The PDK used here is IHP SG13G2 with a modified .lib file: the timing, capacitance and power values were changed, while the .lef, .gds and wire RC files are unchanged. All results below are for the modified .lib, and differ from what the original PDK gives.

--- config.mk ---
export PLATFORM = ihp-sg13g2
export DESIGN_NAME = button_cmd_encoder
export DESIGN_NICKNAME = d
export VERILOG_FILES = /design/src/rtl/led_cmd_pkg.sv /design/src/rtl/button_debounce.sv /design/src/rtl/button_cmd_encoder.sv
export SDC_FILE = /design/constraint.sdc
export NUM_CORES = 1
export LEC_CHECK = 0
export ABC_CLOCK_PERIOD_IN_PS = 2250
export CAP_MARGIN = 20
export CORE_MARGIN = 20
export CORE_UTILIZATION = 60
export CTS_CLUSTER_SIZE = 4
export DETAILED_ROUTE_END_ITERATION = 10
export DONT_BUFFER_PORTS = 1
export LIB_FILES = /design/modified/sg13g2_stdcell_typ_1p20V_25C.lib
export MAX_ROUTING_LAYER = Metal4
export PLACE_DENSITY = 0.81
export SLEW_MARGIN = 10
export SYNTH_ARGS = -nofsm -noshare
export SYNTH_HDL_FRONTEND = slang
export SYNTH_HIERARCHICAL = 1
export SYNTH_SLANG_ARGS = --single-unit
--- constraint.sdc ---
create_clock -name clk -period 2.25 [get_ports clk]
set_input_delay 0.225 -clock clk [delete_from_list [all_inputs] [get_ports clk]]
set_output_delay 0.225 -clock clk [all_outputs]
set_load 0.01 [all_outputs]
--- src/rtl/led_cmd_pkg.sv ---
`default_nettype none
// +----------------------------------------------------------------------+
// | Package     : led_cmd_pkg                                            |
// | Description : Command codes and shared defaults used by the button   |
// |               command encoder and the LED controller.                |
// | Contents    : cmd_e              - 2-bit LED command encoding        |
// |               DEBOUNCE_CYCLES_DEFAULT - 10 ms at 27 MHz              |
// |               NUM_BUTTONS        - number of front-panel buttons     |
// |               btn_to_cmd()       - button index to command code      |
// | Revision    : 1.0 - initial release                                  |
// +----------------------------------------------------------------------+
package led_cmd_pkg;

   typedef enum logic [1:0] {
      CMD_ON    = 2'd0,
      CMD_OFF   = 2'd1,
      CMD_BLINK = 2'd2,
      CMD_SHIFT = 2'd3
   } cmd_e;

   localparam int DEBOUNCE_CYCLES_DEFAULT = 270_000;
   localparam int NUM_BUTTONS             = 4;

   // Button i is wired to command code i.
   function automatic cmd_e btn_to_cmd(input logic [1:0] idx);
      return cmd_e'(idx);
   endfunction

endpackage
`default_nettype wire

--- src/rtl/button_debounce.sv ---
`default_nettype none
// +----------------------------------------------------------------------+
// | Module      : button_debounce                                        |
// | Description : 2-flop synchronizer, counter debouncer and press-edge  |
// |               detector for one active-low push button.               |
// | Ports       : clk      - clock, rising edge                          |
// |               rst      - synchronous active-high reset               |
// |               btn_n_i  - raw asynchronous button, 0 = pressed        |
// |               level_o  - debounced level, 1 = pressed                |
// |               press_o  - one-cycle pulse on released->pressed        |
// | Revision    : 1.0 - initial release                                  |
// +----------------------------------------------------------------------+
module button_debounce
   import led_cmd_pkg::*;
#(
   parameter int DEBOUNCE_CYCLES = DEBOUNCE_CYCLES_DEFAULT
) (
   input  logic clk,
   input  logic rst,
   input  logic btn_n_i,
   output logic level_o,
   output logic press_o
);

   localparam int               CNT_W    = $clog2(DEBOUNCE_CYCLES) + 1;
   localparam logic [CNT_W-1:0] CNT_LAST = CNT_W'(DEBOUNCE_CYCLES - 1);

   logic             sync1_q;
   logic             sync2_q;
   logic             level_q;
   logic             level_d;
   logic [CNT_W-1:0] cnt_q;
   logic [CNT_W-1:0] cnt_d;
   logic             press_q;
   logic             press_d;
   logic             pressed_w;

   // Synchronizer flops idle at 1 (released) so a button held through
   // reset is seen as a fresh press that must be debounced again.
   assign pressed_w = ~sync2_q;

   always_comb begin
      level_d = level_q;
      cnt_d   = cnt_q;
      press_d = 1'b0;
      if (pressed_w == level_q) begin
         cnt_d = '0;
      end else if (cnt_q == CNT_LAST) begin
         // Input has differed for DEBOUNCE_CYCLES consecutive cycles.
         level_d = pressed_w;
         cnt_d   = '0;
         press_d = pressed_w;
      end else begin
         cnt_d = cnt_q + CNT_W'(1);
      end
   end

   always_ff @(posedge clk) begin
      if (rst) begin
         sync1_q <= 1'b1;
         sync2_q <= 1'b1;
         level_q <= 1'b0;
         cnt_q   <= '0;
         press_q <= 1'b0;
      end else begin
         sync1_q <= btn_n_i;
         sync2_q <= sync1_q;
         level_q <= level_d;
         cnt_q   <= cnt_d;
         press_q <= press_d;
      end
   end

   assign level_o = level_q;
   assign press_o = press_q;

endmodule
`default_nettype wire

--- src/rtl/button_cmd_encoder.sv ---
`default_nettype none
// +----------------------------------------------------------------------+
// | Module      : button_cmd_encoder                                     |
// | Description : Debounces four active-low buttons, turns each press    |
// |               into an LED command and queues it in a small FIFO with |
// |               a valid/ready output and a sticky overflow flag.       |
// | Ports       : clk       - clock, rising edge                         |
// |               rst       - synchronous active-high reset              |
// |               button    - raw buttons, active-low                    |
// |               cmd_valid - FIFO not empty                             |
// |               cmd_ready - consumer accepts cmd_code                  |
// |               cmd_code  - FIFO head (0=ON 1=OFF 2=BLINK 3=SHIFT)     |
// |               btn_state - debounced levels, 1 = pressed              |
// |               overflow  - sticky: a press was dropped on a full FIFO |
// | Revision    : 1.0 - initial release                                  |
// +----------------------------------------------------------------------+
module button_cmd_encoder
   import led_cmd_pkg::*;
#(
   parameter int DEBOUNCE_CYCLES = DEBOUNCE_CYCLES_DEFAULT,
   parameter int FIFO_DEPTH      = 4
) (
   input  logic       clk,
   input  logic       rst,
   input  logic [3:0] button,
   output logic       cmd_valid,
   input  logic       cmd_ready,
   output logic [1:0] cmd_code,
   output logic [3:0] btn_state,
   output logic       overflow
);

   localparam int               PTR_W    = $clog2(FIFO_DEPTH);
   localparam int               OCC_W    = $clog2(FIFO_DEPTH) + 1;
   localparam logic [OCC_W-1:0] OCC_FULL = OCC_W'(FIFO_DEPTH);

   logic [NUM_BUTTONS-1:0] press_w;

   logic                   push_d;
   logic                   push_q;
   cmd_e                   push_code_d;
   cmd_e                   push_code_q;

   cmd_e                   mem_q [FIFO_DEPTH];
   logic [PTR_W-1:0]       wr_ptr_q;
   logic [PTR_W-1:0]       wr_ptr_d;
   logic [PTR_W-1:0]       rd_ptr_q;
   logic [PTR_W-1:0]       rd_ptr_d;
   logic [OCC_W-1:0]       occ_q;
   logic [OCC_W-1:0]       occ_d;
   logic                   ovf_q;
   logic                   ovf_d;

   logic                   full_w;
   logic                   pop_w;
   logic                   wr_en_w;

   genvar gi;
   generate
      for (gi = 0; gi < NUM_BUTTONS; gi++) begin : g_btn
         button_debounce #(
            .DEBOUNCE_CYCLES (DEBOUNCE_CYCLES)
         ) u_debounce (
            .clk     (clk),
            .rst     (rst),
            .btn_n_i (button[gi]),
            .level_o (btn_state[gi]),
            .press_o (press_w[gi])
         );
      end
   endgenerate

   // Lowest-index press wins; the others in the same cycle are discarded
   // silently (they are not overflow events).
   always_comb begin
      push_d      = 1'b0;
      push_code_d = CMD_ON;
      for (int i = NUM_BUTTONS - 1; i >= 0; i--) begin
         if (press_w[i]) begin
            push_d      = 1'b1;
            push_code_d = btn_to_cmd(2'(i));
         end
      end
   end

   assign full_w    = (occ_q == OCC_FULL);
   assign cmd_valid = (occ_q != '0);
   assign pop_w     = cmd_valid & cmd_ready;
   // A pop in the same cycle frees the slot, so full only blocks a lone push.
   assign wr_en_w   = push_q & (~full_w | pop_w);

   always_comb begin
      wr_ptr_d = wr_ptr_q;
      rd_ptr_d = rd_ptr_q;
      occ_d    = occ_q;
      ovf_d    = ovf_q;
      if (wr_en_w) begin
         wr_ptr_d = wr_ptr_q + PTR_W'(1);
      end
      if (pop_w) begin
         rd_ptr_d = rd_ptr_q + PTR_W'(1);
      end
      if (wr_en_w && !pop_w) begin
         occ_d = occ_q + OCC_W'(1);
      end else if (!wr_en_w && pop_w) begin
         occ_d = occ_q - OCC_W'(1);
      end
      if (push_q && !wr_en_w) begin
         ovf_d = 1'b1;
      end
   end

   always_ff @(posedge clk) begin
      if (rst) begin
         push_q      <= 1'b0;
         push_code_q <= CMD_ON;
         wr_ptr_q    <= '0;
         rd_ptr_q    <= '0;
         occ_q       <= '0;
         ovf_q       <= 1'b0;
      end else begin
         push_q      <= push_d;
         push_code_q <= push_code_d;
         wr_ptr_q    <= wr_ptr_d;
         rd_ptr_q    <= rd_ptr_d;
         occ_q       <= occ_d;
         ovf_q       <= ovf_d;
      end
   end

   // Storage needs no reset: entries are only visible while occupancy > 0.
   always_ff @(posedge clk) begin
      if (wr_en_w) begin
         mem_q[wr_ptr_q] <= push_code_q;
      end
   end

   assign cmd_code = cmd_valid ? mem_q[rd_ptr_q] : CMD_ON;
   assign overflow = ovf_q;

endmodule
`default_nettype wire

--- ihp-sg13g2_excerpts/config.mk ---
# From ihp-sg13g2/config.mk (excerpt)
# A value set with ?= is a default, which the design's own settings replace.
export DONT_USE_CELLS += \
sg13g2_lgcp_1 \
sg13g2_sighold \
sg13g2_slgcp_1 \
sg13g2_dfrbp_2
export IO_PLACER_V ?= Metal2
export IO_PLACER_H ?= Metal3
export CORE_MARGIN ?= 17.5
export PLACE_DENSITY ?= 0.65
export MIN_ROUTING_LAYER    ?= Metal2
export MAX_ROUTING_LAYER    ?= Metal5
--- ihp-sg13g2_excerpts/tech.lef ---
# From ihp-sg13g2/lef/sg13g2_tech.lef (excerpt)
LAYER Metal1
  TYPE ROUTING ;
  DIRECTION HORIZONTAL ;
  PITCH 0.42 ;
  WIDTH 0.16 ;
END Metal1
LAYER Metal2
  TYPE ROUTING ;
  DIRECTION VERTICAL ;
  PITCH 0.48 ;
  WIDTH 0.20 ;
END Metal2
LAYER Metal3
  TYPE ROUTING ;
  DIRECTION HORIZONTAL ;
  PITCH 0.42 ;
  WIDTH 0.20 ;
END Metal3
LAYER Metal4
  TYPE ROUTING ;
  DIRECTION VERTICAL ;
  PITCH 0.48 ;
  WIDTH 0.20 ;
END Metal4
LAYER Metal5
  TYPE ROUTING ;
  DIRECTION HORIZONTAL ;
  PITCH 0.42 ;
  WIDTH 0.20 ;
END Metal5
# From ihp-sg13g2/lef/sg13g2_stdcell.lef (excerpt)
SITE CoreSite
  CLASS CORE ;
  SIZE 0.48 BY 3.78 ;
END CoreSite
--- ihp-sg13g2_excerpts/setRC.tcl ---
# From ihp-sg13g2/setRC.tcl (excerpt)
# kohm/um and pF/um, for estimates until the routed wires are extracted.
set_layer_rc -layer Metal2 -resistance 2.53519E-03 -capacitance 1.69121E-04
set_layer_rc -layer Metal3 -resistance 1.54329E-03 -capacitance 1.82832E-04
set_layer_rc -layer Metal4 -resistance 6.31424E-04 -capacitance 1.66454E-04
set_layer_rc -layer Metal5 -resistance 6.84051E-04 -capacitance 8.57431E-05
set_wire_rc -signal -resistance 2.07259E-03 -capacitance 1.73072E-04
set_wire_rc -clock -resistance 2.48603E-03 -capacitance 1.44812E-04
--- ihp-sg13g2_excerpts/modified/cells.lib ---
/* Modified .lib (not the original IHP SG13G2 values) */
/* An excerpt, not the whole library; the values are the modified ones that the flow read. Cells:
   for some kinds of gate, the type with the most total area after synthesis of the first run. Some
   cells of the worst setup path after layout of the first run are included. Delay tables are given
   for some arcs of that path, cut to the rows and columns near its slews and loads. The other
   tables are samples, cut to their first index points. Other cells, attributes and tables are
   omitted. */
/* /design/modified/sg13g2_stdcell_typ_1p20V_25C.lib (modified) */
library (sg13g2_stdcell_typ_1p20V_25C) {
  delay_model : table_lookup;
  capacitive_load_unit (1,pf);
  leakage_power_unit : "1pW";
  time_unit : "1ns";
  voltage_unit : "1V";
  input_threshold_pct_fall : 50;
  input_threshold_pct_rise : 50;
  nom_voltage : 1.2;
  output_threshold_pct_fall : 50;
  output_threshold_pct_rise : 50;
  slew_lower_threshold_pct_fall : 20;
  slew_lower_threshold_pct_rise : 20;
  slew_upper_threshold_pct_fall : 80;
  slew_upper_threshold_pct_rise : 80;
  power_lut_template (POWER_7x7ds1) {
    variable_1 : input_transition_time;
    variable_2 : total_output_net_capacitance;
  }
  lu_table_template (TIMING_DELAY_7x7ds1) {
    variable_1 : input_net_transition;
    variable_2 : total_output_net_capacitance;
  }
  power_lut_template (passive_POWER_7x1ds1) {
    variable_1 : input_transition_time;
  }
  cell (sg13g2_a221oi_1) {
    area : 14.5152;
    cell_leakage_power : 113.656;
    pin (Y) {
      direction : "output";
      function : "!((A1*A2)+(B1*B2)+C1)";
      timing () {
        related_pin : "A1";
        timing_sense : negative_unate;
        timing_type : combinational;
        cell_rise (TIMING_DELAY_7x7ds1) {
          index_1 ("0.0186, 0.0966, 0.174");
          index_2 ("0.001, 0.0234");
          values ( \
            "0.0587345, 0.169043", \
            "0.0743254, 0.18579", \
            "0.0851461, 0.198414" \
          );
        }
      }
    }
    pin (A1) {
      direction : "input";
      capacitance : 0.00376752;
    }
    pin (A2) {
      direction : "input";
      capacitance : 0.00381314;
    }
    pin (B1) {
      direction : "input";
      capacitance : 0.00371415;
    }
    pin (B2) {
      direction : "input";
      capacitance : 0.00383615;
    }
    pin (C1) {
      direction : "input";
      capacitance : 0.00362699;
    }
  }
  cell (sg13g2_and2_1) {
    area : 9.072;
    cell_leakage_power : 176.141;
    pin (X) {
      direction : "output";
      function : "(A*B)";
    }
    pin (A) {
      direction : "input";
      capacitance : 0.00236458;
    }
    pin (B) {
      direction : "input";
      capacitance : 0.00235859;
    }
  }
  cell (sg13g2_and3_2) {
    area : 12.7008;
    pin (X) {
      direction : "output";
      function : "(A*B*C)";
      timing () {
        related_pin : "A";
        timing_sense : positive_unate;
        timing_type : combinational;
        cell_rise (TIMING_DELAY_7x7ds1) {
          index_1 ("0.0966, 0.174, 0.3294");
          index_2 ("0.001, 0.0468");
          values ( \
            "0.134951, 0.217058", \
            "0.160217, 0.243762", \
            "0.198827, 0.285821" \
          );
        }
      }
    }
    pin (A) {
      direction : "input";
      capacitance : 0.00237565;
    }
    pin (B) {
      direction : "input";
      capacitance : 0.00234728;
    }
    pin (C) {
      direction : "input";
      capacitance : 0.00235089;
    }
  }
  cell (sg13g2_buf_1) {
    area : 7.2576;
    pin (X) {
      direction : "output";
      function : "A";
      timing () {
        related_pin : "A";
        timing_sense : positive_unate;
        timing_type : combinational;
        cell_rise (TIMING_DELAY_7x7ds1) {
          index_1 ("0.0186, 0.0966, 0.174");
          index_2 ("0.039, 0.0648");
          values ( \
            "0.104868, 0.152341", \
            "0.127298, 0.174695", \
            "0.141466, 0.188944" \
          );
        }
      }
    }
    pin (A) {
      direction : "input";
      capacitance : 0.00294241;
    }
  }
  cell (sg13g2_buf_8) {
    area : 23.5872;
    cell_leakage_power : 519.518;
    pin (X) {
      direction : "output";
      function : "A";
    }
    pin (A) {
      direction : "input";
      capacitance : 0.0111355;
    }
  }
  cell (sg13g2_dfrbpq_1) {
    area : 48.9888;
    cell_leakage_power : 362.466;
    pin (Q) {
      direction : "output";
      function : "IQ";
      timing () {
        related_pin : "CLK";
        timing_sense : non_unate;
        timing_type : rising_edge;
        cell_rise (TIMING_DELAY_7x7ds1) {
          index_1 ("0.0186, 0.0966");
          index_2 ("0.001, 0.0234, 0.039");
          values ( \
            "0.143807, 0.203832, 0.243682", \
            "0.178372, 0.238926, 0.278883" \
          );
        }
      }
    }
    pin (CLK) {
      direction : "input";
      capacitance : 0.00246502;
      internal_power () {
        rise_power (passive_POWER_7x1ds1) {
          index_1 ("0.0186, 0.0966, 0.174");
          values ( \
            "0.00740136, 0.00714254, 0.00716022" \
          );
        }
      }
    }
    pin (D) {
      direction : "input";
      capacitance : 0.00126346;
    }
    pin (RESET_B) {
      direction : "input";
      capacitance : 0.00452713;
    }
    ff (IQ,IQN) {
      clear : "RESET_B'";
      clocked_on : "CLK";
      next_state : "D";
    }
  }
  cell (sg13g2_inv_1) {
    area : 5.4432;
    cell_leakage_power : 53.5527;
    pin (Y) {
      direction : "output";
      function : "!(A)";
      timing () {
        related_pin : "A";
        timing_sense : negative_unate;
        timing_type : combinational;
        cell_rise (TIMING_DELAY_7x7ds1) {
          index_1 ("0.0186, 0.0966");
          index_2 ("0.001, 0.0234, 0.039");
          values ( \
            "0.0115162, 0.0475423, 0.0717567", \
            "0.0223067, 0.0713322, 0.0965115" \
          );
        }
      }
    }
    pin (A) {
      direction : "input";
      capacitance : 0.00263805;
    }
  }
  cell (sg13g2_mux2_1) {
    area : 18.144;
    cell_leakage_power : 169.974;
    pin (X) {
      direction : "output";
      function : "(!S*A0)+(S*A1)";
      timing () {
        related_pin : "A0";
        timing_sense : positive_unate;
        timing_type : combinational;
        cell_rise (TIMING_DELAY_7x7ds1) {
          index_1 ("0.0186, 0.0966");
          index_2 ("0.001, 0.0234");
          values ( \
            "0.0707639, 0.134018", \
            "0.102573, 0.166126" \
          );
        }
      }
    }
    pin (A0) {
      direction : "input";
      capacitance : 0.00250249;
    }
    pin (A1) {
      direction : "input";
      capacitance : 0.00259615;
    }
    pin (S) {
      direction : "input";
      capacitance : 0.00454528;
    }
  }
  cell (sg13g2_nand3b_1) {
    area : 12.7008;
    cell_leakage_power : 162.774;
    pin (Y) {
      direction : "output";
      function : "!(!A_N*B*C)";
    }
    pin (A_N) {
      direction : "input";
      capacitance : 0.0026893;
    }
    pin (B) {
      direction : "input";
      capacitance : 0.00359744;
    }
    pin (C) {
      direction : "input";
      capacitance : 0.00361771;
    }
  }
  cell (sg13g2_nand4_1) {
    area : 10.8864;
    pin (Y) {
      direction : "output";
      function : "!(A*B*C*D)";
      timing () {
        related_pin : "A";
        timing_sense : negative_unate;
        timing_type : combinational;
        cell_fall (TIMING_DELAY_7x7ds1) {
          index_1 ("0.0186, 0.0966, 0.174, 0.3294");
          index_2 ("0.039, 0.0648");
          values ( \
            "0.229578, 0.359029", \
            "0.251178, 0.380942", \
            "0.272949, 0.402765", \
            "0.31534, 0.446438" \
          );
        }
      }
    }
    pin (A) {
      direction : "input";
      capacitance : 0.00347395;
    }
    pin (B) {
      direction : "input";
      capacitance : 0.00364251;
    }
    pin (C) {
      direction : "input";
      capacitance : 0.00366517;
    }
    pin (D) {
      direction : "input";
      capacitance : 0.0036292;
    }
  }
  cell (sg13g2_nor3_1) {
    area : 9.072;
    cell_leakage_power : 89.3791;
    pin (Y) {
      direction : "output";
      function : "!(A+B+C)";
      internal_power () {
        related_pin : "C";
        rise_power (POWER_7x7ds1) {
          index_1 ("0.0186, 0.0966, 0.174");
          index_2 ("0.001, 0.0234");
          values ( \
            "0.00277085, 0.00307564", \
            "0.00264493, 0.00287553", \
            "0.00275478, 0.00282351" \
          );
        }
      }
    }
    pin (A) {
      direction : "input";
      capacitance : 0.00361318;
    }
    pin (B) {
      direction : "input";
      capacitance : 0.00362671;
    }
    pin (C) {
      direction : "input";
      capacitance : 0.00347851;
    }
  }
  cell (sg13g2_nor3_2) {
    area : 16.3296;
    pin (Y) {
      direction : "output";
      function : "!(A+B+C)";
      timing () {
        related_pin : "B";
        timing_sense : negative_unate;
        timing_type : combinational;
        cell_rise (TIMING_DELAY_7x7ds1) {
          index_1 ("0.174, 0.3294");
          index_2 ("0.001, 0.0468");
          values ( \
            "0.0768157, 0.240259", \
            "0.0901446, 0.27726" \
          );
        }
      }
    }
    pin (A) {
      direction : "input";
      capacitance : 0.00691163;
    }
    pin (B) {
      direction : "input";
      capacitance : 0.00690216;
    }
    pin (C) {
      direction : "input";
      capacitance : 0.00668622;
    }
  }
  cell (sg13g2_o21ai_1) {
    area : 9.072;
    cell_leakage_power : 97.5128;
    pin (Y) {
      direction : "output";
      function : "!((A1+A2)*B1)";
      timing () {
        related_pin : "A1";
        timing_sense : negative_unate;
        timing_type : combinational;
        cell_rise (TIMING_DELAY_7x7ds1) {
          index_1 ("0.0186, 0.0966, 0.174");
          index_2 ("0.001, 0.0234, 0.039");
          values ( \
            "0.0614942, 0.205737, 0.304505", \
            "0.0877204, 0.235549, 0.334578", \
            "0.104773, 0.261064, 0.360455" \
          );
        }
      }
    }
    pin (A1) {
      direction : "input";
      capacitance : 0.00293325;
    }
    pin (A2) {
      direction : "input";
      capacitance : 0.00290632;
    }
    pin (B1) {
      direction : "input";
      capacitance : 0.00279238;
    }
  }
  cell (sg13g2_or3_1) {
    area : 12.7008;
    cell_leakage_power : 85.3461;
    pin (X) {
      direction : "output";
      function : "(A+B+C)";
      timing () {
        related_pin : "A";
        timing_sense : positive_unate;
        timing_type : combinational;
        cell_rise (TIMING_DELAY_7x7ds1) {
          index_1 ("0.0186, 0.0966");
          index_2 ("0.001, 0.0234");
          values ( \
            "0.0542274, 0.111045", \
            "0.0885713, 0.145721" \
          );
        }
      }
    }
    pin (A) {
      direction : "input";
      capacitance : 0.00277583;
    }
    pin (B) {
      direction : "input";
      capacitance : 0.00270456;
    }
    pin (C) {
      direction : "input";
      capacitance : 0.0025713;
    }
  }
  cell (sg13g2_tiehi) {
    area : 7.2576;
    cell_leakage_power : 64.4534;
    pin (L_HI) {
      direction : "output";
      function : "1";
    }
  }
  cell (sg13g2_xnor2_1) {
    area : 14.5152;
    cell_leakage_power : 202.558;
    pin (Y) {
      direction : "output";
      function : "!(A^B)";
      timing () {
        related_pin : "A";
        timing_sense : non_unate;
        timing_type : combinational;
        cell_rise (TIMING_DELAY_7x7ds1) {
          index_1 ("0.0186, 0.0966");
          index_2 ("0.001, 0.0234");
          values ( \
            "0.0543961, 0.186415", \
            "0.0819378, 0.218583" \
          );
        }
      }
      internal_power () {
        related_pin : "B";
        rise_power (POWER_7x7ds1) {
          index_1 ("0.0186, 0.0966, 0.174");
          index_2 ("0.001, 0.0234, 0.039");
          values ( \
            "0.00572736, 0.00570355, 0.00557361", \
            "0.00548458, 0.00559809, 0.0055705", \
            "0.0054886, 0.00560812, 0.00556853" \
          );
        }
      }
    }
    pin (A) {
      direction : "input";
      capacitance : 0.00601532;
    }
    pin (B) {
      direction : "input";
      capacitance : 0.00544449;
    }
  }
}
The following results are with the modified .lib, not the original.
The excerpt's cells in the synthesized netlist of the first run --
Instances and area:
- dfrbpq_1 | number 117, area 5731.7 sq um
- xnor2_1 | number 37, area 537.1 sq um
- nor3_1 | number 53, area 480.8 sq um
- a221oi_1 | number 32, area 464.5 sq um
- o21ai_1 | number 31, area 281.2 sq um
- nand3b_1 | number 20, area 254.0 sq um
- nand4_1 | number 20, area 217.7 sq um
- or3_1 | number 13, area 165.1 sq um
- and2_1 | number 18, area 163.3 sq um
- mux2_1 | number 8, area 145.2 sq um
- inv_1 | number 26, area 141.5 sq um
- nor3_2 | number 6, area 98.0 sq um
- buf_8 | number 4, area 94.3 sq um
- buf_1 | number 9, area 65.3 sq um
- and3_2 | number 4, area 50.8 sq um
- tiehi | number 5, area 36.3 sq um
- types not in the excerpt (20) | number 178, area 1879.7 sq um
- total | number 581, area 10806.6 sq um

Slew, load and delay along the final worst setup path of the first run --
With extracted wires. A load is pins plus wire; the timer also models wire resistance, so a delay can differ from the table's value at that load.
Start of the path: kind reg2reg, clock arrival at the launching flip-flop 0.2840 ns
Arcs:
- dfrbpq_1 | pins CLK->Q, transitions rise->rise, wire delay to the input 0.0000 ns, input slew 0.0215 ns, load capacitance 0.0304 pF, arc delay 0.2227 ns
- nand4_1 | pins A->Y, transitions rise->fall, wire delay to the input 0.0002 ns, input slew 0.1183 ns, load capacitance 0.0427 pF, arc delay 0.2755 ns
- nor3_2 | pins B->Y, transitions fall->rise, wire delay to the input 0.0009 ns, input slew 0.3091 ns, load capacitance 0.0227 pF, arc delay 0.1755 ns
- and3_2 | pins A->X, transitions rise->rise, wire delay to the input 0.0002 ns, input slew 0.1466 ns, load capacitance 0.0251 pF, arc delay 0.1948 ns
- buf_1 | pins A->X, transitions rise->rise, wire delay to the input 0.0003 ns, input slew 0.0707 ns, load capacitance 0.0432 pF, arc delay 0.1272 ns
- nor3_1 | pins B->Y, transitions rise->fall, wire delay to the input 0.0004 ns, input slew 0.1195 ns, load capacitance 0.0045 pF, arc delay 0.0530 ns
End of the path: data arrival time 1.3347 ns, data required time 2.4262 ns, path slack 1.0915 ns

The following results are with the modified .lib, not the original.
==> tab_implementation.tex, run 1 <==
\begin{tabular}{lr}
\hline
Metric & Value \\
\hline
\multicolumn{2}{l}{\textbf{Outcome}} \\
\quad Outcome & finished, violations left \\
\quad Failing checks & fanout limit \\
\multicolumn{2}{l}{\textbf{Critical path}} \\
\quad List of cells traversed by the critical path & nand4\_1, nor3\_2, and3\_2, buf\_1, nor3\_1 \\
\quad Critical Path RT & approximately 2400 ps \\
\quad Setup slack on the worst flop-to-flop path & 1090 ps \\
\quad Delay contributed by the slowest stage of the critical path & between 200 and 300 ps \\
\quad Nature of the critical path startpoint & flip-flop \\
\quad Worst r2r src & g\_btn[1].u\_debounce/cnt\_q[0]\$\_SDFF\_PP0\_ \\
\quad Highest net fanout along the worst path & 8 \\
\quad Worst setup EP type & flip-flop \\
\quad Arrival @ worst endpoint & 1330 ps \\
\quad Library cell contributing the largest single delay on the critical path & nand4\_1 \\
\quad Setup Crit Path Kind & flip-flop to flip-flop \\
\quad Buf+Inv Stages, Crit Path & 1 \\
\quad Endpoint of the most critical register-to-register path & g\_btn[1].u\_debounce/cnt\_q[11]\$\_SDFF\_PP0\_ \\
\quad Kind of cell with the highest combined delay on the critical path & simple AND/OR/NAND/NOR gates \\
\quad Number of cells traversed by the worst register-to-register path & 5 \\
\multicolumn{2}{l}{\textbf{STA}} \\
\quad Setup TNS after final layout & 0 ps \\
\quad Setup violations, final & 0 \\
\quad Transition time at the pin with the least slew margin & just over 400 ps \\
\quad Max transition margin & a little over four fifths \\
\quad Max Clock Freq & around 860 MHz \\
\quad Pins over their fanout limit & 1 \\
\quad Smallest setup slack after layout & roughly 1100 ps \\
\quad Fin crit period & 1160 ps \\
\quad Worst-case clock skew & 4.69 ps \\
\quad Worst hold slack after final layout & roughly 32 ps \\
\quad RSZ-0062 raised after global routing & false \\
\quad Final worst path period share & slightly above 50\% \\
\quad Slew Viols, Final & 0 \\
\quad Final hold violation count & 0 \\
\multicolumn{2}{l}{\textbf{Clock tree}} \\
\quad Clock Tree Buf Depth & 3 \\
\quad Latest clock arrival within the worst-skew pair & about 290 ps \\
\quad CTS H-tree depth & 5 \\
\quad CTS tree & built \\
\quad Clk slew on worst S/H paths & about 20 ps \\
\quad Cell chosen for the clock root & buf\_4 \\
\quad Number of buffers created by CTS & 49 \\
\quad Sinks on Clock Net & 117 \\
\quad Cts repair resizes & 0 \\
\multicolumn{2}{l}{\textbf{Power and ir drop}} \\
\quad Power density over the cells & $\sim$280 mW/mm2 \\
\quad Lkg Pwr & about 360 nW \\
\quad Worst IR Drop VDD & roughly 5.3 mV \\
\multicolumn{2}{l}{\textbf{Synth}} \\
\quad Post-Syn Area per Cell & between 15 and 20 um2 \\
\quad Largest area contributor in the synthesized netlist & dfrbpq\_1 \\
\quad Share of the synthesized area in the top cell type & a little over half \\
\quad Warnings from Yosys & 7 \\
\quad Netlist area before placement & around 0.011 mm2 \\
\quad Yosys reg bits & approximately 120 \\
\quad Register area share after synthesis & 53.0\% \\
\quad Syn Inst Count & between 500 and 600 \\
\quad Dominant cells by area after synthesis & dfrbpq\_1 53\%, xnor2\_1 5.0\%, nor3\_1 4.4\% \\
\quad Unique masters post-synth & 36 \\
\multicolumn{2}{l}{\textbf{Min path}} \\
\quad HP Start & button[1] \\
\quad Hold WC Path Type & primary input to flip-flop \\
\quad Worst Hold End & g\_btn[1].u\_debounce/sync1\_q\$\_SDFF\_PP1\_ \\
\quad Number of stages on the worst hold path & 1 \\
\multicolumn{2}{l}{\textbf{Placement}} \\
\quad HPWL Detailed & 11,100 um \\
\quad Last weighted congestion value of the routability-driven placer & 0.592 \\
\quad Area after detailed placement & about 0.011 mm2 \\
\quad Port Buffers & 0 \\
\quad Place WS & 1110 ps \\
\multicolumn{2}{l}{\textbf{GRT}} \\
\quad Number of global-route vias before repair & 4,638 \\
\quad Maximum number of pins on one net before global-route repair & 17 \\
\quad All-layer global routing usage & about a tenth \\
\quad Wire length of the first global-routing pass & between 20,000 and 30,000 um \\
\quad Remaining Overflow, GRT & 0 \\
\quad Antenna violations before repair & 0 \\
\multicolumn{2}{l}{\textbf{Detailed routing}} \\
\quad Aggregate routed wire length & between 15,000 and 20,000 um \\
\quad TritonRoute pass-1 iters & 4 \\
\quad Vias after detailed routing & between 4,000 and 5,000 \\
\quad Remaining design rule violation count & 0 \\
\quad Initial drt markers & approximately 290 \\
\quad Vias per std cell & around 6.2 \\
\quad Post-route antenna net violation count & 0 \\
\quad Average routed wire per standard cell & roughly 21 um \\
\multicolumn{2}{l}{\textbf{Floorplan}} \\
\quad Core area & between 0.015 and 0.02 mm2 \\
\quad Floorplan die height & around 170 um \\
\quad Die Wd & roughly 170 um \\
\quad I/O pin cnt & 15 \\
\quad Count of inserted tapcells & 0 \\
\quad Row count & 34 \\
\quad Total Die Area & between 0.03 and 0.04 mm2 \\
\quad Initial core utilization & 62.8\% \\
\multicolumn{2}{l}{\textbf{Job}} \\
\quad Number of violations of the max-capacitance limit & 0 \\
\multicolumn{2}{l}{\textbf{Finish}} \\
\quad Share of post-route cells with drive strength above 1 & 9.43\% \\
\quad NumNets Final & approximately 750 \\
\quad Area growth from synthesis to layout & 15.2\% \\
\quad End-of-flow core utilization & between 70 and 80\% \\
\quad Antenna Cells & 0 \\
\quad Final Instance Area & 0.0125 mm2 \\
\hline
\end{tabular}
## synth_stat cells
cell and instances:
and3_2 4, or3_2 1, buf_1 9, nand3b_1 20, buf_2 4, dfrbpq_1 117, nor3_1 53, nand3_1 23
inv_2 1, a21oi_1 7, nor2b_1 2, or3_1 13, nor3_2 6, or4_1 4, buf_8 4, mux4_1 2
nor2b_2 1, tiehi 5, and4_1 4, inv_1 26, xor2_1 19, o21ai_1 31, nor4_1 26, nand2_1 30
xnor2_1 37, and2_1 18, nand4_1 20, a221oi_1 32, or2_1 9, mux2_1 8, nor2_1 19, a21o_1 1
nand2b_2 1, buf_4 5, nand2b_1 11, or4_2 8
## sequential cells by signal (all words and copies together), names as in the netlist, 2 cells and up, named ones only
| signal | cells |
|---|---|
| mem_q | 8 |
| wr_ptr_q | 2 |
| g_btn.u_debounce/sync2_q | 4 |
| g_btn.u_debounce/level_o | 4 |
| g_btn.u_debounce/cnt_q | 80 |
| g_btn.u_debounce/press_o | 4 |
| rd_ptr_q | 2 |
| g_btn.u_debounce/sync1_q | 4 |
| occ_q | 3 |
| push_code_q | 2 |
## final cells by class
type                    count  area (um2)
clock buffers              49         856
clock inverters            11        59.9
fillers                   743        4760
inverters                  27         149
multi-input cells         410        4620
flip-flops and latches    117        5730
tie cells                 117         849
repair buffers             22         187
## cells in the final DEF, fill, tap and decap left out, drive strengths merged, types with 7 or more instances in the layout
cell	count
xor2	19
and2	18
a21oi	7
a221oi	32
inv	38
nand3b	20
or4	12
nor2	19
nand2b	12
tiehi	117
or3	14
or2	9
dfrbpq	117
buf	68
nand2	30
xnor2	37
mux2	8
nand4	20
nand3	23
nor4	26
o21ai	31
nor3	59
## worst max path at each step
| stage | startpoint | end | slack (ps) | depth (start not counted) |
|---|---|---|---|---|
| after CTS | g_btn[1].u_debounce/cnt_q[0]$_SDFF_PP0_ | g_btn[1].u_debounce/cnt_q[2]$_SDFF_PP0_ | 1110 | 5 |
| after global placement | g_btn[0].u_debounce/cnt_q[0]$_SDFF_PP0_ | g_btn[0].u_debounce/cnt_q[8]$_SDFF_PP0_ | 1180 | 5 |
| after global routing | g_btn[1].u_debounce/cnt_q[0]$_SDFF_PP0_ | g_btn[1].u_debounce/cnt_q[2]$_SDFF_PP0_ | 1000 | 5 |
| after detailed placement | g_btn[1].u_debounce/cnt_q[0]$_SDFF_PP0_ | g_btn[1].u_debounce/cnt_q[2]$_SDFF_PP0_ | 1110 | 5 |
| after floorplan | g_btn[0].u_debounce/cnt_q[0]$_SDFF_PP0_ | g_btn[0].u_debounce/cnt_q[1]$_SDFF_PP0_ | 1370 | 6 |
| final | g_btn[1].u_debounce/cnt_q[0]$_SDFF_PP0_ | g_btn[1].u_debounce/cnt_q[11]$_SDFF_PP0_ | 1090 | 5 |
## power by group
group	internal, W	switching, W	total (W)
sequential	0.00189	0.00000588	0.00190
combinational	0.0000124	0.0000363	0.0000488
clock	0.000896	0.000648	0.00154
total	0.00280	0.000690	0.00349
## cells by family after synthesis
logic type / count (synthesis) / synth area share (%)
AND/OR/NAND/NOR: 273 / 25.6
flip-flops: 117 / 53.0
AO/OA/AOI/OAI: 71 / 7.61
XOR/XNOR: 56 / 7.52
buffers and inverters: 49 / 3.86
multiplexers: 10 / 2.05
other: 5 / 0.336
## stage by stage
stage / instances / power, W
floorplan: 693 / 0.00194
global placement: 687 / 0.00195
global route: 753 / 0.00363
finish: 753 / 0.00349
detailed placement: 687 / 0.00195
CTS: 749 / 0.00351
## routing by layer
layer   up-vias  GRT usage (%)  wire length (um)
Metal2     2086           19.0              8800
Metal5        -              -                 0
Metal4        0              0               567
Metal1     2439              -                 -
Metal3      127           11.1              6820
## repair_timing
item / 4_1_cts / 5_1_grt
hold buffers: 2 / 1
hold endpoints to repair: 16 / 1
setup buffers: 0 / 0
(Power assumes the default switching activity.)
==> run 2: changes to the inputs <==
--- a/config.mk
+++ b/config.mk
@@ -5,7 +5,7 @@
 export SDC_FILE = /design/constraint.sdc
 export NUM_CORES = 1
 export LEC_CHECK = 0
-export ABC_CLOCK_PERIOD_IN_PS = 2250
+export ABC_CLOCK_PERIOD_IN_PS = 1200
 export CAP_MARGIN = 20
 export CORE_MARGIN = 20
 export CORE_UTILIZATION = 60
==> constraint.sdc (replaced) <==
create_clock -name clk -period 1.2 [get_ports clk]
set_input_delay 0.12 -clock clk [delete_from_list [all_inputs] [get_ports clk]]
set_output_delay 0.12 -clock clk [all_outputs]
set_load 0.01 [all_outputs]
The following results are with the modified .lib, not the original.
==> tab_implementation.tex, run 2 (synthesis results as in run 1) <==
\begin{tabular}{lr}
\hline
Metric & Value \\
\hline
\multicolumn{2}{l}{\textbf{Power and ir drop}} \\
\quad Clock group share of total power & 44.4\% \\
\quad Internal & $\sim$0.0053 W \\
\quad Logic gate share of total power & between 1.5 and 2\% \\
\quad Part of the power in registers & between 50\% and 60\% \\
\quad Net switching share of the total power & between 20\% and 30\% \\
\quad Lkg Pwr & roughly 340 nW \\
\quad Net load switching power & approximately 0.0013 W \\
\quad Power density over the cells & about 520 mW/mm2 \\
\quad Worst IR Drop VDD & just under 8 mV \\
\multicolumn{2}{l}{\textbf{Placement}} \\
\quad HPWL Detailed & about 12,000 um \\
\quad Port Buffers & 0 \\
\quad Inst Count DP & roughly 700 \\
\quad Last weighted congestion value of the routability-driven placer & 0.592 \\
\multicolumn{2}{l}{\textbf{Finish}} \\
\quad Largest regs & g\_btn.u\_debounce/cnt\_q: 80 flops, mem\_q: 8 flops \\
\quad Register area & 0.00573 mm2 \\
\quad Area of the multi-input gates & around 0.0046 mm2 \\
\quad Fill cell total of the finished layout & between 700 and 800 \\
\quad Post-layout instance count excluding filler cells & about 770 \\
\quad Largest register by flop count & g\_btn.u\_debounce/cnt\_q \\
\quad Area growth from synthesis to layout & 16.8\% \\
\quad Max FFs per register & 80 \\
\quad Antenna Cells & 0 \\
\quad Share of post-route cells with drive strength above 1 & a little under a tenth \\
\quad Most frequent cells in the layout & 117 x dfrbpq\_1, 117 x tiehi, 53 x nor3\_1 \\
\quad NumNets Final & between 700 and 800 \\
\multicolumn{2}{l}{\textbf{Min path}} \\
\quad HP Start & rst \\
\quad Hold WC Path Type & primary input to flip-flop \\
\quad Number of stages on the worst hold path & 2 \\
\quad Worst Hold End & g\_btn[0].u\_debounce/cnt\_q[11]\$\_SDFF\_PP0\_ \\
\multicolumn{2}{l}{\textbf{STA}} \\
\quad Worst-case clock skew & 10.7 ps \\
\quad Slew Viols, Final & 0 \\
\quad Final worst path period share & between 90 and 100\% \\
\quad Max transition margin & $\sim$89\% \\
\quad RSZ-0062 raised after global routing & false \\
\quad Max Clock Freq & between 900 and 1000 MHz \\
\quad Fin crit period & between 1000 and 1500 ps \\
\quad Final hold violation count & 0 \\
\quad Pins over their fanout limit & 1 \\
\quad Setup violations, final & 0 \\
\quad Transition time at the pin with the least slew margin & roughly 290 ps \\
\quad Setup TNS after final layout & 0 ps \\
\multicolumn{2}{l}{\textbf{Detailed routing}} \\
\quad Wire length on Metal4 & 595 um \\
\quad TritonRoute pass-1 iters & 5 \\
\quad Vias per std cell & between 6 and 7 \\
\quad Routed Metal2 length & about 9600 um \\
\quad Total Metal3 wirelength after detailed routing & slightly below 7000 um \\
\quad Post-route antenna net violation count & 0 \\
\quad Vias after detailed routing & $\sim$4,800 \\
\quad Initial drt markers & 354 \\
\quad Remaining design rule violation count & 0 \\
\quad Average routed wire per standard cell & 22.2 um \\
\quad Aggregate routed wire length & 17,100 um \\
\multicolumn{2}{l}{\textbf{Critical path}} \\
\quad Arrival @ worst endpoint & approximately 1300 ps \\
\quad Setup Crit Path Kind & flip-flop to flip-flop \\
\quad Worst r2r src & g\_btn[1].u\_debounce/cnt\_q[0]\$\_SDFF\_PP0\_ \\
\quad Highest net fanout along the worst path & 6 \\
\quad Number of cells traversed by the worst register-to-register path & 4 \\
\quad Nature of the critical path startpoint & flip-flop \\
\quad Setup slack on the worst flop-to-flop path & around 110 ps \\
\quad Endpoint of the most critical register-to-register path & g\_btn[1].u\_debounce/cnt\_q[19]\$\_SDFF\_PP0\_ \\
\quad Worst setup EP type & flip-flop \\
\quad Critical Path RT & $\sim$1400 ps \\
\multicolumn{2}{l}{\textbf{GRT}} \\
\quad Maximum number of pins on one net before global-route repair & 29 \\
\quad Number of global-route vias before repair & roughly 4,700 \\
\quad All-layer global routing usage & between 10\% and 20\% \\
\quad Wire length of the first global-routing pass & approximately 28,000 um \\
\quad Antenna violations before repair & 0 \\
\quad Remaining Overflow, GRT & 0 \\
\multicolumn{2}{l}{\textbf{Floorplan}} \\
\quad Total Die Area & roughly 0.030 mm2 \\
\quad Core area & roughly 0.017 mm2 \\
\quad Floorplan die height & approximately 170 um \\
\quad Count of inserted tapcells & 0 \\
\quad Die Wd & roughly 170 um \\
\quad Initial core utilization & between 60\% and 70\% \\
\quad Row count & 34 \\
\quad I/O pin cnt & 15 \\
\multicolumn{2}{l}{\textbf{Clock tree}} \\
\quad Clock Tree Buf Depth & 3 \\
\quad CTS H-tree depth & 5 \\
\quad Buffer count from post-CTS setup fixing & 0 \\
\quad Number of buffers created by CTS & between 40 and 50 \\
\quad Sinks on Clock Net & 117 \\
\quad CTS tree & built \\
\quad Latest clock arrival within the worst-skew pair & just under 300 ps \\
\quad Cell chosen for the clock root & buf\_4 \\
\quad Clk slew on worst S/H paths & about 20 ps \\
\multicolumn{2}{l}{\textbf{Outcome}} \\
\quad Failing checks & fanout limit \\
\quad Outcome & finished, violations left \\
\multicolumn{2}{l}{\textbf{Job}} \\
\quad Number of violations of the max-capacitance limit & 0 \\
\hline
\end{tabular}
-- run 2: cell count changes in the layout (fill, tap and decap cells not counted), sizes merged --
| cell | change |
|---|---|
| buf | +11 |
| dlygate4sd3 | +5 |
-- run 2: layer usage --
| metal | vias to the layer above | share of wire (%) | GRT usage, % |
|---|---|---|---|
| Metal5 | - | 0 | - |
| Metal4 | 0 | 3.5 | 0 |
| Metal3 | 139 | 40 | 10.8 |
| Metal2 | 2145 | 56 | 20.8 |
| Metal1 | 2480 | - | - |
-- run 2: power groups by stage --
stage	clock network (W)	logic (W)	registers, W
2_1_floorplan	0	0.0000657	0.00358
3_3_place_gp	0	0.0000689	0.00358
3_5_place_dp	0	0.0000710	0.00358
4_1_cts	0.00295	0.0000937	0.00356
5_1_grt	0.00315	0.000124	0.00356
6_report	0.00292	0.000109	0.00356
-- run 2: cell type report --
class                      instances  area share [%]
sequential                       117            45.4
multi-input combinational        410            36.6
timing repair buffer              38            2.78
clock buffer                      49            6.79
tie                              117            6.73
clock inverter                    11           0.475
inverter                          27            1.18
-- run 2: worst max-delay path by stage --
stage	from	to	slack [ps]
2_1_floorplan	g_btn[0].u_debounce/cnt_q[0]$_SDFF_PP0_	g_btn[0].u_debounce/cnt_q[1]$_SDFF_PP0_	320
4_1_cts	g_btn[3].u_debounce/cnt_q[4]$_SDFF_PP0_	g_btn[3].u_debounce/cnt_q[9]$_SDFF_PP0_	140
3_3_place_gp	g_btn[1].u_debounce/cnt_q[4]$_SDFF_PP0_	g_btn[1].u_debounce/cnt_q[5]$_SDFF_PP0_	170
5_1_grt	g_btn[1].u_debounce/cnt_q[0]$_SDFF_PP0_	g_btn[1].u_debounce/level_o$_SDFFE_PP0P_	60
6_report	g_btn[1].u_debounce/cnt_q[0]$_SDFF_PP0_	g_btn[1].u_debounce/cnt_q[19]$_SDFF_PP0_	110
3_5_place_dp	g_btn[3].u_debounce/cnt_q[4]$_SDFF_PP0_	g_btn[3].u_debounce/cnt_q[9]$_SDFF_PP0_	140
-- run 2: repair_timing --
action	4_1_cts	5_1_grt
hold endpoints to repair	29	4
resized for setup	0	0
hold buffers	7	1
-- run 2: worst max-delay path, stage by stage (launching register included) --
cell and delay [ps]:
dfrbpq_1 220, nand4_1 230, or4_2 300, or3_1 150, a221oi_1 70
-- run 2: metrics by stage --
stage	area [um2]	hold slack [ps]	utilization [%]	power [W]	setup slack, ps
floorplan	11600	162	-	0.00364	320
global placement	11500	176	67.0	0.00365	171
detailed placement	11500	180	67.0	0.00365	143
CTS	12600	0.508	73.0	0.00660	138
global route	12600	10.8	73.3	0.00683	64.3
finish	12600	14.1	73.3	0.00659	111
